==> src/rtl/dmem_arbiter_pkg.sv <==
// Shared encodings and issue-stage record for the data-memory arbiter.
package dmem_arbiter_pkg;

    localparam logic [1:0] LEN_NONE = 2'b00;
    localparam logic [1:0] LEN_BYTE = 2'b01;
    localparam logic [1:0] LEN_HALF = 2'b10;
    localparam logic [1:0] LEN_WORD = 2'b11;

    localparam logic PORT_A = 1'b0;
    localparam logic PORT_B = 1'b1;

    typedef struct packed {
        logic       owner;
        logic       we;
        logic [1:0] len;
        logic       err;
    } iss_cmd_t;

    // Loads treat LEN_NONE as a word, so it shares the default.
    function automatic logic [2:0] len_bytes(input logic [1:0] len);
        case (len)
            LEN_BYTE: len_bytes = 3'd1;
            LEN_HALF: len_bytes = 3'd2;
            default:  len_bytes = 3'd4;
        endcase
    endfunction

endpackage

==> src/rtl/dmem_rr_arb.sv <==
// Two-requester grant logic: round-robin or fixed A-priority.
module dmem_rr_arb #(
    parameter int FIXED_PRIO = 0
) (
    input  logic i_clk,
    input  logic i_rst,
    input  logic i_req_a,
    input  logic i_req_b,
    output logic o_gnt_a,
    output logic o_gnt_b
);

    logic r_prio_b;
    logic w_pick_b;

    // B wins alone, or on a tie when it is B's turn in round-robin mode.
    assign w_pick_b = i_req_b &
                      (~i_req_a | (r_prio_b & (FIXED_PRIO == 0)));

    assign o_gnt_a = ~i_rst & i_req_a & ~w_pick_b;
    assign o_gnt_b = ~i_rst & w_pick_b;

    always_ff @(posedge i_clk or posedge i_rst) begin
        if (i_rst) begin
            r_prio_b <= 1'b0;
        end else if (o_gnt_a) begin
            r_prio_b <= 1'b1;
        end else if (o_gnt_b) begin
            r_prio_b <= 1'b0;
        end
    end

endmodule

==> src/rtl/dmem_arbiter.sv <==
// Arbitrates CPU (A) and debug/loader (B) accesses onto one data memory
// through a one-deep issue stage with registered read responses.
module dmem_arbiter
    import dmem_arbiter_pkg::*;
#(
    parameter int unsigned MEM_LAST_BYTE = 1024,
    parameter int          FIXED_PRIO    = 0
) (
    input  logic        SYS_clk,
    input  logic        SYS_reset,
    input  logic        A_req,
    input  logic        A_we,
    input  logic [1:0]  A_len,
    input  logic        A_signed,
    input  logic [31:0] A_addr,
    input  logic [31:0] A_wdata,
    output logic        A_gnt,
    output logic        A_rvalid,
    output logic [31:0] A_rdata,
    output logic        A_err,
    input  logic        B_req,
    input  logic        B_we,
    input  logic [1:0]  B_len,
    input  logic        B_signed,
    input  logic [31:0] B_addr,
    input  logic [31:0] B_wdata,
    output logic        B_gnt,
    output logic        B_rvalid,
    output logic [31:0] B_rdata,
    output logic        B_err,
    output logic [1:0]  MEM_write_length,
    output logic [1:0]  MEM_read_length,
    output logic        MEM_read_signed,
    output logic [31:0] MEM_write_address,
    output logic [31:0] MEM_write_data,
    output logic [31:0] MEM_read_address,
    input  logic [31:0] MEM_read_data
);

    logic        w_we;
    logic [1:0]  w_len;
    logic        w_sgn;
    logic [31:0] w_addr;
    logic [31:0] w_wdata;
    logic        w_acc;
    logic [32:0] w_last;
    logic        w_oob;
    logic        w_err;
    logic        w_rsp_a;
    logic        w_rsp_b;

    iss_cmd_t    r_iss;
    logic        r_iss_vld;
    logic [1:0]  r_rd_len;
    logic        r_rd_sgn;
    logic [31:0] r_rd_addr;
    logic [31:0] r_wr_addr;
    logic [31:0] r_wr_data;
    logic        r_a_rvalid;
    logic        r_a_err;
    logic [31:0] r_a_rdata;
    logic        r_b_rvalid;
    logic        r_b_err;
    logic [31:0] r_b_rdata;

    dmem_rr_arb #(
        .FIXED_PRIO(FIXED_PRIO)
    ) u_arb (
        .i_clk  (SYS_clk),
        .i_rst  (SYS_reset),
        .i_req_a(A_req),
        .i_req_b(B_req),
        .o_gnt_a(A_gnt),
        .o_gnt_b(B_gnt)
    );

    always_comb begin
        w_we    = A_we;
        w_len   = A_len;
        w_sgn   = A_signed;
        w_addr  = A_addr;
        w_wdata = A_wdata;
        if (B_gnt) begin
            w_we    = B_we;
            w_len   = B_len;
            w_sgn   = B_signed;
            w_addr  = B_addr;
            w_wdata = B_wdata;
        end
    end

    // 33-bit end address so accesses near 2^32 cannot wrap into range.
    assign w_acc  = A_gnt | B_gnt;
    assign w_last = {1'b0, w_addr} + {30'd0, len_bytes(w_len)} - 33'd1;
    assign w_oob  = w_last > 33'(MEM_LAST_BYTE);
    assign w_err  = w_oob & ~(w_we & (w_len == LEN_NONE));

    always_ff @(posedge SYS_clk or posedge SYS_reset) begin
        if (SYS_reset) begin
            r_iss_vld <= 1'b0;
            r_iss     <= '0;
            r_rd_len  <= LEN_NONE;
            r_rd_sgn  <= 1'b0;
            r_rd_addr <= '0;
            r_wr_addr <= '0;
            r_wr_data <= '0;
        end else begin
            r_iss_vld <= w_acc;
            if (w_acc) begin
                r_iss.owner <= B_gnt ? PORT_B : PORT_A;
                r_iss.we    <= w_we;
                r_iss.len   <= w_len;
                r_iss.err   <= w_err;
                if (w_we) begin
                    r_wr_addr <= w_addr;
                    r_wr_data <= w_wdata;
                end else begin
                    r_rd_len  <= (w_len == LEN_NONE) ? LEN_WORD : w_len;
                    r_rd_sgn  <= w_sgn;
                    r_rd_addr <= w_addr;
                end
            end
        end
    end

    assign MEM_write_length  = (r_iss_vld & r_iss.we & ~r_iss.err) ?
                               r_iss.len : LEN_NONE;
    assign MEM_write_address = r_wr_addr;
    assign MEM_write_data    = r_wr_data;
    assign MEM_read_length   = r_rd_len;
    assign MEM_read_signed   = r_rd_sgn;
    assign MEM_read_address  = r_rd_addr;

    assign w_rsp_a = r_iss_vld & (r_iss.owner == PORT_A);
    assign w_rsp_b = r_iss_vld & (r_iss.owner == PORT_B);

    // Stores acknowledge without touching rdata; blocked accesses clear it.
    always_ff @(posedge SYS_clk or posedge SYS_reset) begin
        if (SYS_reset) begin
            r_a_rvalid <= 1'b0;
            r_a_err    <= 1'b0;
            r_a_rdata  <= '0;
            r_b_rvalid <= 1'b0;
            r_b_err    <= 1'b0;
            r_b_rdata  <= '0;
        end else begin
            r_a_rvalid <= w_rsp_a;
            r_a_err    <= w_rsp_a & r_iss.err;
            r_b_rvalid <= w_rsp_b;
            r_b_err    <= w_rsp_b & r_iss.err;
            if (w_rsp_a) begin
                if (r_iss.err) begin
                    r_a_rdata <= '0;
                end else if (!r_iss.we) begin
                    r_a_rdata <= MEM_read_data;
                end
            end
            if (w_rsp_b) begin
                if (r_iss.err) begin
                    r_b_rdata <= '0;
                end else if (!r_iss.we) begin
                    r_b_rdata <= MEM_read_data;
                end
            end
        end
    end

    assign A_rvalid = r_a_rvalid;
    assign A_err    = r_a_err;
    assign A_rdata  = r_a_rdata;
    assign B_rvalid = r_b_rvalid;
    assign B_err    = r_b_err;
    assign B_rdata  = r_b_rdata;

endmodule

==> config.mk <==
export PLATFORM = asap7
export DESIGN_NAME = dmem_arbiter
export DESIGN_NICKNAME = d
export VERILOG_FILES = /design/src/rtl/dmem_arbiter_pkg.sv /design/src/rtl/dmem_rr_arb.sv /design/src/rtl/dmem_arbiter.sv
export SDC_FILE = /design/constraint.sdc
export NUM_CORES = 1
export LEC_CHECK = 0
export BUFFER_PORTS_ARGS = -buffer_cell BUFx2_ASAP7_75t_R
export CAP_MARGIN = 0
export CORE_MARGIN = 1
export CORE_UTILIZATION = 40
export CORNER = TC
export CTS_CLUSTER_DIAMETER = 5
export DETAILED_ROUTE_END_ITERATION = 8
export PLACE_DENSITY_LB_ADDON = 0.2
export SYNTH_ARGS = -nofsm -noshare
export SYNTH_HDL_FRONTEND = slang
export SYNTH_HIERARCHICAL = 1
export SYNTH_MINIMUM_KEEP_SIZE = 0
export SYNTH_SLANG_ARGS = --single-unit
==> constraint.sdc <==
# times in ps, capacitances in fF
create_clock -name SYS_clk -period 700 [get_ports SYS_clk]
set_clock_uncertainty 5 [all_clocks]
set_input_delay 70 -clock SYS_clk [delete_from_list [all_inputs] [get_ports SYS_clk]]
set_output_delay 70 -clock SYS_clk [all_outputs]
set_load 5 [all_outputs]
==> results.sh, run 1 <==
export IMPL_drtIter0Drc=338
export IMPL_wl_m2_mm=1.74
export IMPL_start_util_pct=40.6
export IMPL_vias=13800
export IMPL_worst_setup_path_end_kind="flip-flop"
export IMPL_crit_arrival_ps=659
export IMPL_crit_type="reg2reg"
export IMPL_cts_root_buf="BUFx4"
export IMPL_cts_clk_slew_worst_paths_ps=17
export IMPL_num_antenna_cells=0
export IMPL_syn_area_per_cell_um2=0.128
export IMPL_combPwrFrac_pct=48.4
export IMPL_slew_headroom_pct=21.1
export IMPL_hold_path_class="in2reg"
export IMPL_netlist_instances=1312
export IMPL_ant_nets=0
export IMPL_numCtsBuffers=17
export IMPL_holdPathStages=3
export IMPL_grt_pass1_vias=12600
export IMPL_wire_per_inst_um=2.29
export IMPL_pwr_share_seq_pct=32.6
export IMPL_worstMarginPinSlew_ps=252
export IMPL_leakagePower_nw=151
export IMPL_gp_congestion=0.624
export IMPL_status="finished clean"
export IMPL_swShare_pct=41.6
export IMPL_synth_cell_types=41
export IMPL_viasPerCell=7.08
export IMPL_grt_pass1_wl_mm=6.80
export IMPL_hold_violations=0
export IMPL_synth_top_area_cell="DFFASRHQNx1"
export IMPL_cts_num_sinks=174
export IMPL_post_cts_resized=0
export IMPL_pin_count=343
export IMPL_clock_path_buffers=2
export IMPL_track_usage_pct=10.5
export IMPL_slew_viol_final=0
export IMPL_synth_top_area_share_pct=39.3
export IMPL_yosysWarnings=33
export IMPL_core_area_um2=413
export IMPL_r2r_slack_ps=116
export IMPL_yosys_top_cells_area="DFFASRHQNx1, AO21x1, AND2x2"
export IMPL_wl_mm=4.48
export IMPL_cp_max_fo=74
export IMPL_pwr_share_clk_pct=19.0
export IMPL_die_h_um=22.5
export IMPL_drive_gt1_share_pct=41.1
export IMPL_yosys_area_share_simple_pct=24.9
export IMPL_nNetsFinal=1960
export IMPL_p_per_area_nw_per_um2=6230
export IMPL_dp_hpwl_mm=3.49
export IMPL_total_power_mw=1.28
export IMPL_p_sw_mw=0.533
export IMPL_synth_compound_area_share_pct=23.9
export IMPL_synthXorXnorAreaFrac_pct=3.45
export IMPL_wl_m3_mm=2.01
export IMPL_grt_max_degree=89
export IMPL_drcViolationCount=0
export IMPL_area_growth_pct=22.6
export IMPL_ys_ff_latch=174
export IMPL_timing_final_crit_share_pct=83.4
export IMPL_ff2ff_path_depth=12
export IMPL_ir_worst_vdd_v=0.00203
export IMPL_clk_latency_ps=89
export IMPL_final_setup_tns_ps=0
export IMPL_io_buffers=342
export IMPL_finalSetupViolCount=0
export IMPL_wl_m4_um=500
export IMPL_synthAdderAreaFrac_pct=0
export IMPL_fmax_mhz=1710
export IMPL_synth_comb_area_leader="simple AND/OR/NAND/NOR gates"
export IMPL_gr_total_overflow=0
export IMPL_critPathLaunchType="flip-flop"
export IMPL_hold_buffers=2
export IMPL_die_width_um=22.5
export IMPL_row_count=75
export IMPL_fp_dieArea_um2=506
export IMPL_cts_tree="built"
export IMPL_post_cts_repair_setup_buffers=0
export IMPL_dr_pass1_iters=4
export IMPL_htree_num_levels=4
export IMPL_min_period_ps=584
export IMPL_rsz0062_at_grt="false"
export IMPL_p_int_mw=0.748
export IMPL_cp_required_ps=775
export IMPL_maxCapViolCount=0
export IMPL_seq_area_frac_synth_pct=39.3
export IMPL_synth_area_um2=168
[worst max-delay path, stage by stage, from the launching register on]
cell and delay, ps:
DFFASRHQNx1 72, AOI21x1 29, BUFx6f 49, AND2x2 35
AO21x1 43, AOI211x1 35, OAI21x1 55, AND5x1 67
NOR2x1 22, OR5x1 49, AO22x1 27, OR5x1 49
OA31x2 25
[routing by layer]
metal / global-route usage [%] / share of wire [%] / vias up
M6: 0 / 0 / 0
M4: 3.93 / 11 / 248
M7: 0 / 0 / -
M2: 24.9 / 39 / 7401
M5: 3.66 / 5.1 / 2
M3: 19.6 / 45 / 1011
M1: - / - / 5156
[power by group through the flow]
stage | Sequential, mW | Combinational [mW] | Clock (mW)
final | 0.418 | 0.620 | 0.243
after global routing | 0.422 | 0.647 | 0.257
after CTS | 0.418 | 0.623 | 0.248
after detailed placement | 0.425 | 0.621 | 0
after global placement | 0.424 | 0.619 | 0
after floorplan | 0.422 | 0.469 | 0
[path summary, 6_finish.rpt]
kind,to,startpoint
min in group asynchronous,u_arb/r_prio_b,SYS_reset
worst max register to register,r_iss[0],u_arb/r_prio_b
max in group asynchronous,MEM_write_data[26],SYS_reset
worst max-delay path,r_iss[0],u_arb/r_prio_b
worst min register to register,r_iss[3],r_iss[3]
worst min-delay path,u_arb/r_prio_b,B_req
[layout by cell type (no fill, tap or decap), types with 40 or more instances in the layout]
master,synthesis,routed
BUFx2,58,345
AO21x1,189,188
INVx1,188,187
DFFASRHQNx1,174,174
TIEHIx1,2,174
AND2x2,157,157
OA21x2,87,87
NOR2x1,77,77
NAND2x1,48,48
OR2x2,40,40
[cell type report]
cell class	count	area [µm²]
repair buffers	355	26.3
flip-flops and latches	174	66.0
inverters	190	8.43
well taps	150	4.37
clock buffers	21	3.99
clock inverters	11	1.21
multi-input cells	876	87.8
fillers	2260	208
tie cells	174	7.61
[cells in the mapped netlist, drive strengths merged]
cell type and count:
AND2 160, AND3 17, AND4 26, AND5 12, AO21 190, AO211 5, AO22 9, AO221 2
AO222 1, AO31 2, AO32 9, AOI21 39, AOI211 4, AOI22 4, BUF 70, DFFASRHQN 174
INV 190, NAND2 48, NAND3 2, NOR2 77, NOR3 4, OA21 87, OA211 15, OA31 4
OAI21 15, OAI22 1, OR2 40, OR3 28, OR4 18, OR5 21, TIEHI 2, XNOR2 36
[per-stage QoR]
step	std cells	area [µm²]	util, %	hold slack [ps]	worst slack [ps]
3_3_place_gp	1917	200	48.5	61.5	88.9
2_1_floorplan	1484	175	-	46.8	153
3_5_place_dp	1917	200	48.5	62.4	81.4
5_1_grt	1951	206	49.8	3.61	99.3
4_1_cts	1951	206	49.8	5.63	122
6_report	1951	206	49.8	11.3	116
[logic make-up after synthesis]
group | Yosys count
AND/OR/NAND/NOR | 453
XOR/XNOR | 36
AO/OA/AOI/OAI | 387
flip-flops | 174
buffers and inverters | 260
other | 2
[registers in the layout, indices dropped and copies added, names as in the netlist]
name and flops:
A_rdata 32, B_rdata 32, MEM_read_address 32, MEM_write_address 32, MEM_write_data 32, r_iss 5, MEM_read_length 2, A_err 1
A_rvalid 1, B_err 1, B_rvalid 1, MEM_read_signed 1, r_iss_vld 1, u_arb/r_prio_b 1
No activity file was read; power rests on OpenSTA's default activity.
==> run 2: changes to the inputs <==
==> constraint.sdc (replaced) <==
# times in ps, capacitances in fF
create_clock -name SYS_clk -period 610 [get_ports SYS_clk]
set_clock_uncertainty 5 [all_clocks]
set_input_delay 61 -clock SYS_clk [delete_from_list [all_inputs] [get_ports SYS_clk]]
set_output_delay 61 -clock SYS_clk [all_outputs]
set_load 5 [all_outputs]
==> run 2 against run 1 <==
Critical path depth is 6 higher. Wire length grew 0.74%. Sequential cell count unchanged. Die area unchanged. Clock power up 14%. Register-to-register slack got worse by 64 ps. Sequential power increased by 15%. Combinational power up 17%. Count of clock-buffer cells in the layout shrank 2. Final cell count rose by 3.2%. Critical endpoint unchanged. Core utilization rose by 1.3 points.
==> results.sh, run 2 (synthesis gave the netlist of run 1 again) <==
export IMPL_ir_worst_vdd_v=0.00282
export IMPL_drtIter0Drc=290
export IMPL_cts_clk_slew_worst_paths_ps=18
export IMPL_grt_pass1_vias=12800
export IMPL_die_h_um=22.5
export IMPL_min_period_ps=560
export IMPL_wl_m3_mm=2.13
export IMPL_pin_count=343
export IMPL_cts_num_sinks=174
export IMPL_gr_total_overflow=0
export IMPL_wl_m2_mm=1.73
export IMPL_wire_per_inst_um=2.24
export IMPL_finalSetupViolCount=0
export IMPL_track_usage_pct=10.6
export IMPL_worst_setup_path_end_kind="flip-flop"
export IMPL_timing_final_crit_share_pct=91.8
export IMPL_vias=14000
export IMPL_dp_hpwl_mm=3.53
export IMPL_core_area_um2=413
export IMPL_drcViolationCount=0
export IMPL_maxCapViolCount=0
export IMPL_top_layer="M5"
export IMPL_worstMarginPinSlew_ps=256
export IMPL_holdPathStages=3
export IMPL_mostFrequentLayoutCells="BUFx2, AO21x1, INVx1, DFFASRHQNx1, TIEHIx1"
export IMPL_crit_type="in2reg"
export IMPL_slew_headroom_pct=20.0
export IMPL_num_antenna_cells=0
export IMPL_grt_pass1_wl_mm=6.89
export IMPL_crit_arrival_ps=631
export IMPL_ant_nets=0
export IMPL_start_util_pct=40.6
export IMPL_cp_required_ps=681
export IMPL_htree_num_levels=4
export IMPL_drive_gt1_share_pct=43.1
export IMPL_hold_violations=0
export IMPL_wl_mm=4.51
export IMPL_ff2ff_path_depth=12
export IMPL_cts_tree="built"
export IMPL_clk_latency_ps=88
export IMPL_nNetsFinal=2023
export IMPL_fmax_mhz=1790
export IMPL_viasPerCell=6.96
export IMPL_critPathLaunchType="primary input"
export IMPL_final_setup_tns_ps=0
export IMPL_gp_congestion=0.609
export IMPL_final_common_cell="BUFx2"
export IMPL_holdWs_ps=5.73
export IMPL_dr_pass1_iters=4
export IMPL_hold_path_class="in2reg"
export IMPL_cts_root_buf="BUFx4"
export IMPL_leakagePower_nw=157
export IMPL_die_width_um=22.5
export IMPL_grt_max_degree=106
export IMPL_io_buffers=342
export IMPL_clock_path_buffers=2
export IMPL_slew_viol_final=0
export IMPL_area_growth_pct=25.8
export IMPL_wl_m4_um=450
export IMPL_rsz0062_at_grt="false"
export IMPL_p_per_area_nw_per_um2=7010
export IMPL_post_cts_resized=0
export IMPL_fp_dieArea_um2=506
export IMPL_row_count=75
export IMPL_numCtsBuffers=17
export IMPL_status="finished clean"
export IMPL_cp_max_fo=41
run 2: cell types whose count changed in the layout (fill, tap and decap cells not counted):
| cell | change |
|---|---|
| BUFx10 | +1 |
| BUFx2 | +29 |
| BUFx3 | +31 |
| BUFx6f | +2 |
| BUFx8 | -2 |
| CKINVDCx5p33 | +1 |
| INVx3 | -4 |
| INVx4 | +3 |
| INVx5 | +1 |
| INVx6 | +1 |
run 2: report_power, final:
group          switching [mW]  internal, mW
registers              0.0485         0.430
clock network           0.142         0.136
logic                   0.430         0.294
total                   0.621         0.860
run 2: layer usage:
| layer | track usage, % | up-vias |
|---|---|---|
| M1 | - | 5282 |
| M2 | 25.0 | 7568 |
| M3 | 20.6 | 943 |
| M4 | 3.37 | 215 |
| M5 | 3.25 | 0 |
| M6 | 0 | 0 |
| M7 | 0 | - |
run 2: worst paths after layout:
| check | start | to | slack (ps) |
|---|---|---|---|
| setup / recovery | SYS_reset | r_iss[0] | 50 |
| hold / removal | A_signed | MEM_read_signed | 6 |
| setup reg to reg | u_arb/r_prio_b | r_iss[0] | 53 |
| hold reg to reg | r_iss[3] | r_iss[3] | 62 |
| max in group asynchronous | SYS_reset | r_iss[2] | 395 |
| min in group asynchronous | SYS_reset | u_arb/r_prio_b | 23 |
run 2: what timing repair did:
item,CTS,global route
hold buffers,11,20
hold endpoints to repair,14,32
setup buffers,0,0
run 2: cell type report:
| class | instances | area, µm² |
|---|---|---|
| clock buffer | 19 | 3.65 |
| sequential | 174 | 66.0 |
| fill | 2260 | 202 |
| clock inverter | 13 | 1.72 |
| multi-input combinational | 876 | 87.8 |
| timing repair buffer | 418 | 31.7 |
| tie | 174 | 7.61 |
| tap | 150 | 4.37 |
| inverter | 190 | 8.43 |
run 2: worst max-delay path, stage by stage:
cell and delay, ps:
BUFx2 15, BUFx2 17, BUFx2 22, BUFx2 24, INVx4 10, NAND2x1 12, AOI21x1 28, BUFx6f 38
AND2x2 27, AO21x1 32, AOI211x1 37, OAI21x1 54, AND5x1 65, NOR2x1 21, OR5x1 51, AO22x1 28
OR5x1 48, OA31x2 25
run 2: through the flow:
step	util, %	cells	area [µm²]	worst slack, ps	power [mW]
2_1_floorplan	-	1484	175	72.3	1.02
5_1_grt	51.1	2014	211	34.1	1.53
4_1_cts	50.8	1994	210	60.3	1.49
3_5_place_dp	49.3	1951	204	26.1	1.21
3_3_place_gp	49.3	1951	204	37.7	1.21
6_report	51.1	2014	211	50.1	1.48
==> run 3: changes to the inputs <==
--- a/config.mk
+++ b/config.mk
@@ -5,6 +5,7 @@
 export SDC_FILE = /design/constraint.sdc
 export NUM_CORES = 1
 export LEC_CHECK = 0
+export ABC_AREA = 1
 export BUFFER_PORTS_ARGS = -buffer_cell BUFx2_ASAP7_75t_R
 export CAP_MARGIN = 0
 export CORE_MARGIN = 1
==> run 3 against run 2 <==
Global-route usage decreased by 0.33 points. Largest power group unchanged. Combinational power decreased by 3.7%. Sequential share of layout area increased by 0.23 points. Critical path type is now reg2reg. Largest cell class unchanged. Setup slack got worse by 0.54 ps. First-iteration DRC count decreased by 9.7%. Critical path depth increased by 3. Area after synthesis decreased by 1.0%. Maximum frequency about the same. Die area decreased by 0.92%.
==> results.sh, run 3 <==
export IMPL_drtIter0Drc=262
export IMPL_row_count=75
export IMPL_post_cts_resized=0
export IMPL_yosys_top_cells_area="DFFASRHQNx1, AO21x1, NOR2x1"
export IMPL_synth_compound_area_share_pct=20.6
export IMPL_async_flop_share_pct=100
export IMPL_postLayoutCoreUtil_pct=51.0
export IMPL_synth_area_um2=166
export IMPL_r2r_slack_ps=50
export IMPL_final_setup_tns_ps=0
export IMPL_grt_max_degree=88
export IMPL_clk_latency_ps=90
export IMPL_cts_root_buf="BUFx4"
export IMPL_track_usage_pct=10.3
export IMPL_netlist_instances=1359
export IMPL_postLayoutCellArea_um2=210
export IMPL_clock_path_buffers=2
export IMPL_start_util_pct=40.4
export IMPL_yosysWarnings=33
export IMPL_whs_endpoint="MEM_write_data[8]"
export IMPL_synth_cell_types=32
export IMPL_cts_clk_slew_worst_paths_ps=19
export IMPL_min_from="A_wdata[8]"
export IMPL_slew_headroom_pct=33.8
export IMPL_pin_count=343
export IMPL_crit_arrival_ps=625
export IMPL_timing_final_crit_share_pct=91.9
export IMPL_ir_worst_vdd_v=0.00199
export IMPL_synth_top_area_cell="DFFASRHQNx1"
export IMPL_worstMarginPinSlew_ps=212
export IMPL_holdWs_ps=6.23
export IMPL_post_cts_repair_setup_buffers=0
export IMPL_cp_required_ps=675
export IMPL_drive_gt1_share_pct=31.6
export IMPL_critPathLaunchType="flip-flop"
export IMPL_slew_viol_final=0
export IMPL_area_growth_pct=26.2
export IMPL_crit_type="reg2reg"
export IMPL_ff2ff_path_depth=21
export IMPL_yosys_area_share_simple_pct=24.3
export IMPL_numCtsBuffers=17
export IMPL_rsz0062_at_grt="false"
export IMPL_seq_area_frac_synth_pct=39.7
export IMPL_grt_pass1_vias=12600
export IMPL_wire_per_inst_um=2.07
export IMPL_die_width_um=22.4
export IMPL_num_antenna_cells=0
export IMPL_ys_ff_latch=174
export IMPL_synthAdderAreaFrac_pct=0
export IMPL_fp_dieArea_um2=501
export IMPL_viasPerCell=6.44
export IMPL_ys_flop_type="DFFASRHQNx1"
export IMPL_leakagePower_nw=145
export IMPL_gr_total_overflow=0
export IMPL_synth_most_common_cell="INVx1"
export IMPL_io_buffers=342
export IMPL_min_period_ps=560
export IMPL_cts_tree="built"
export IMPL_status="finished clean"
export IMPL_r2r_start="u_arb/r_prio_b"
export IMPL_gp_congestion=0.577
export IMPL_mostFrequentLayoutCells="BUFx2, INVx1, AO21x1, DFFASRHQNx1, TIEHIx1"
export IMPL_ant_nets=0
export IMPL_synthXorXnorAreaFrac_pct=4.35
export IMPL_p_per_area_nw_per_um2=6860
export IMPL_fmax_mhz=1780
export IMPL_vias=13400
export IMPL_worst_setup_path_end_kind="flip-flop"
export IMPL_drcViolationCount=0
export IMPL_synth_comb_area_leader="simple AND/OR/NAND/NOR gates"
export IMPL_hold_path_class="in2reg"
export IMPL_holdPathStages=3
export IMPL_grt_pass1_wl_mm=6.61
export IMPL_syn_area_per_cell_um2=0.122
export IMPL_dp_hpwl_mm=3.29
export IMPL_hold_violations=0
export IMPL_cp_max_fo=27
export IMPL_r2r_end="r_iss[0]"
export IMPL_place_area_um2=199
export IMPL_htree_num_levels=4
export IMPL_nNetsFinal=2086
export IMPL_die_h_um=22.4
export IMPL_synth_top_area_share_pct=39.7
export IMPL_final_common_cell="BUFx2"
export IMPL_maxCapViolCount=0
export IMPL_dr_pass1_iters=4
export IMPL_cts_num_sinks=174
export IMPL_core_area_um2=411
export IMPL_wl_mm=4.30
export IMPL_synthTopCellsByCount="INVx1, AO21x1, DFFASRHQNx1, NOR2x1, AND3x1"
export IMPL_finalSetupViolCount=0
==> run 3: changes by cell type in the layout (fill, tap and decap cells not counted), moves of 46 or more <==
| cell | change |
|---|---|
| INVx1 | +89 |
| OAI21x1 | +49 |
| NOR2x1 | +77 |
| AND3x1 | +83 |
| AND2x2 | -93 |
| OA21x2 | -73 |
| AO21x1 | +46 |
==> run 3: power breakdown <==
| group | internal [mW] | switching, mW |
|---|---|---|
| registers | 0.404 | 0.0459 |
| logic | 0.261 | 0.437 |
| clock network | 0.146 | 0.145 |
==> run 3: repair_timing <==
item                                   in CTS  in global routing
hold buffers                               57                 11
endpoints found under the hold margin     106                 13
setup endpoints to repair                   0                  0
==> run 3: through the flow <==
stage,setup WS [ps],std cells,power (mW)
after floorplan,72.3,1531,0.981
after CTS,59.8,2066,1.45
final,49.6,2077,1.44
after global routing,29.0,2077,1.49
after global placement,41.9,1977,1.15
after detailed placement,37.2,1977,1.15
==> run 3: routing by layer <==
layer  vias up  wire, µm  track usage (%)
M1        5158         -                -
M2        7238      1650             23.0
M3         762      2080             20.8
M4         205       390             3.62
M5           2       173             2.98
M6           2         0                0
M7           -         0                0
==> run 3: kinds of logic (layout without fill, tap and decap cells) <==
kind of cell / Yosys count / count (layout)
compound gates: 353 / 353
xor+xnor: 45 / 45
buf+inv: 349 / 745
flops: 174 / 174
other cells: 2 / 174
simple gates: 436 / 436
==> run 3: final cells by class <==
cell class | count | area (µm²)
tie | 174 | 7.61
fill | 2299 | 201
clock buffer | 21 | 3.99
sequential | 174 | 66.0
timing repair buffer | 427 | 31.7
multi-input combinational | 834 | 81.9
inverter | 286 | 12.7
tap | 150 | 4.37
clock inverter | 11 | 1.43
==> run 3: critical path, stage by stage (launching register included) <==
cell	delay (ps)
DFFASRHQNx1	66
AOI21x1	27
AND2x4	44
BUFx6f	42
NAND2x1	19
OAI21x1	23
XNOR2x2	55
NAND2x2	19
NOR2x2	17
INVx1	18
NOR2x1	20
NAND2x1	17
AOI21x1	16
OAI21x1	19
NAND2x1	13
OAI21x1	10
NOR3x1	17
NAND2x1	14
NOR2x1	14
NAND2x1	13
NOR2x1	14
OAI21x1	12
==> run 3: how the worst max path moves through the flow <==
| stage | startpoint | to | slack (ps) | depth (start not counted) |
|---|---|---|---|---|
| 6_report | u_arb/r_prio_b | r_iss[0] | 50 | 21 |
| 5_1_grt | u_arb/r_prio_b | r_iss[0] | 29 | 20 |
| 4_1_cts | u_arb/r_prio_b | r_iss[0] | 60 | 21 |
| 3_5_place_dp | A_req | r_iss[0] | 37 | 21 |
| 3_3_place_gp | A_req | r_iss[0] | 42 | 20 |
| 2_1_floorplan | SYS_reset | A_err | 72 | 1 |
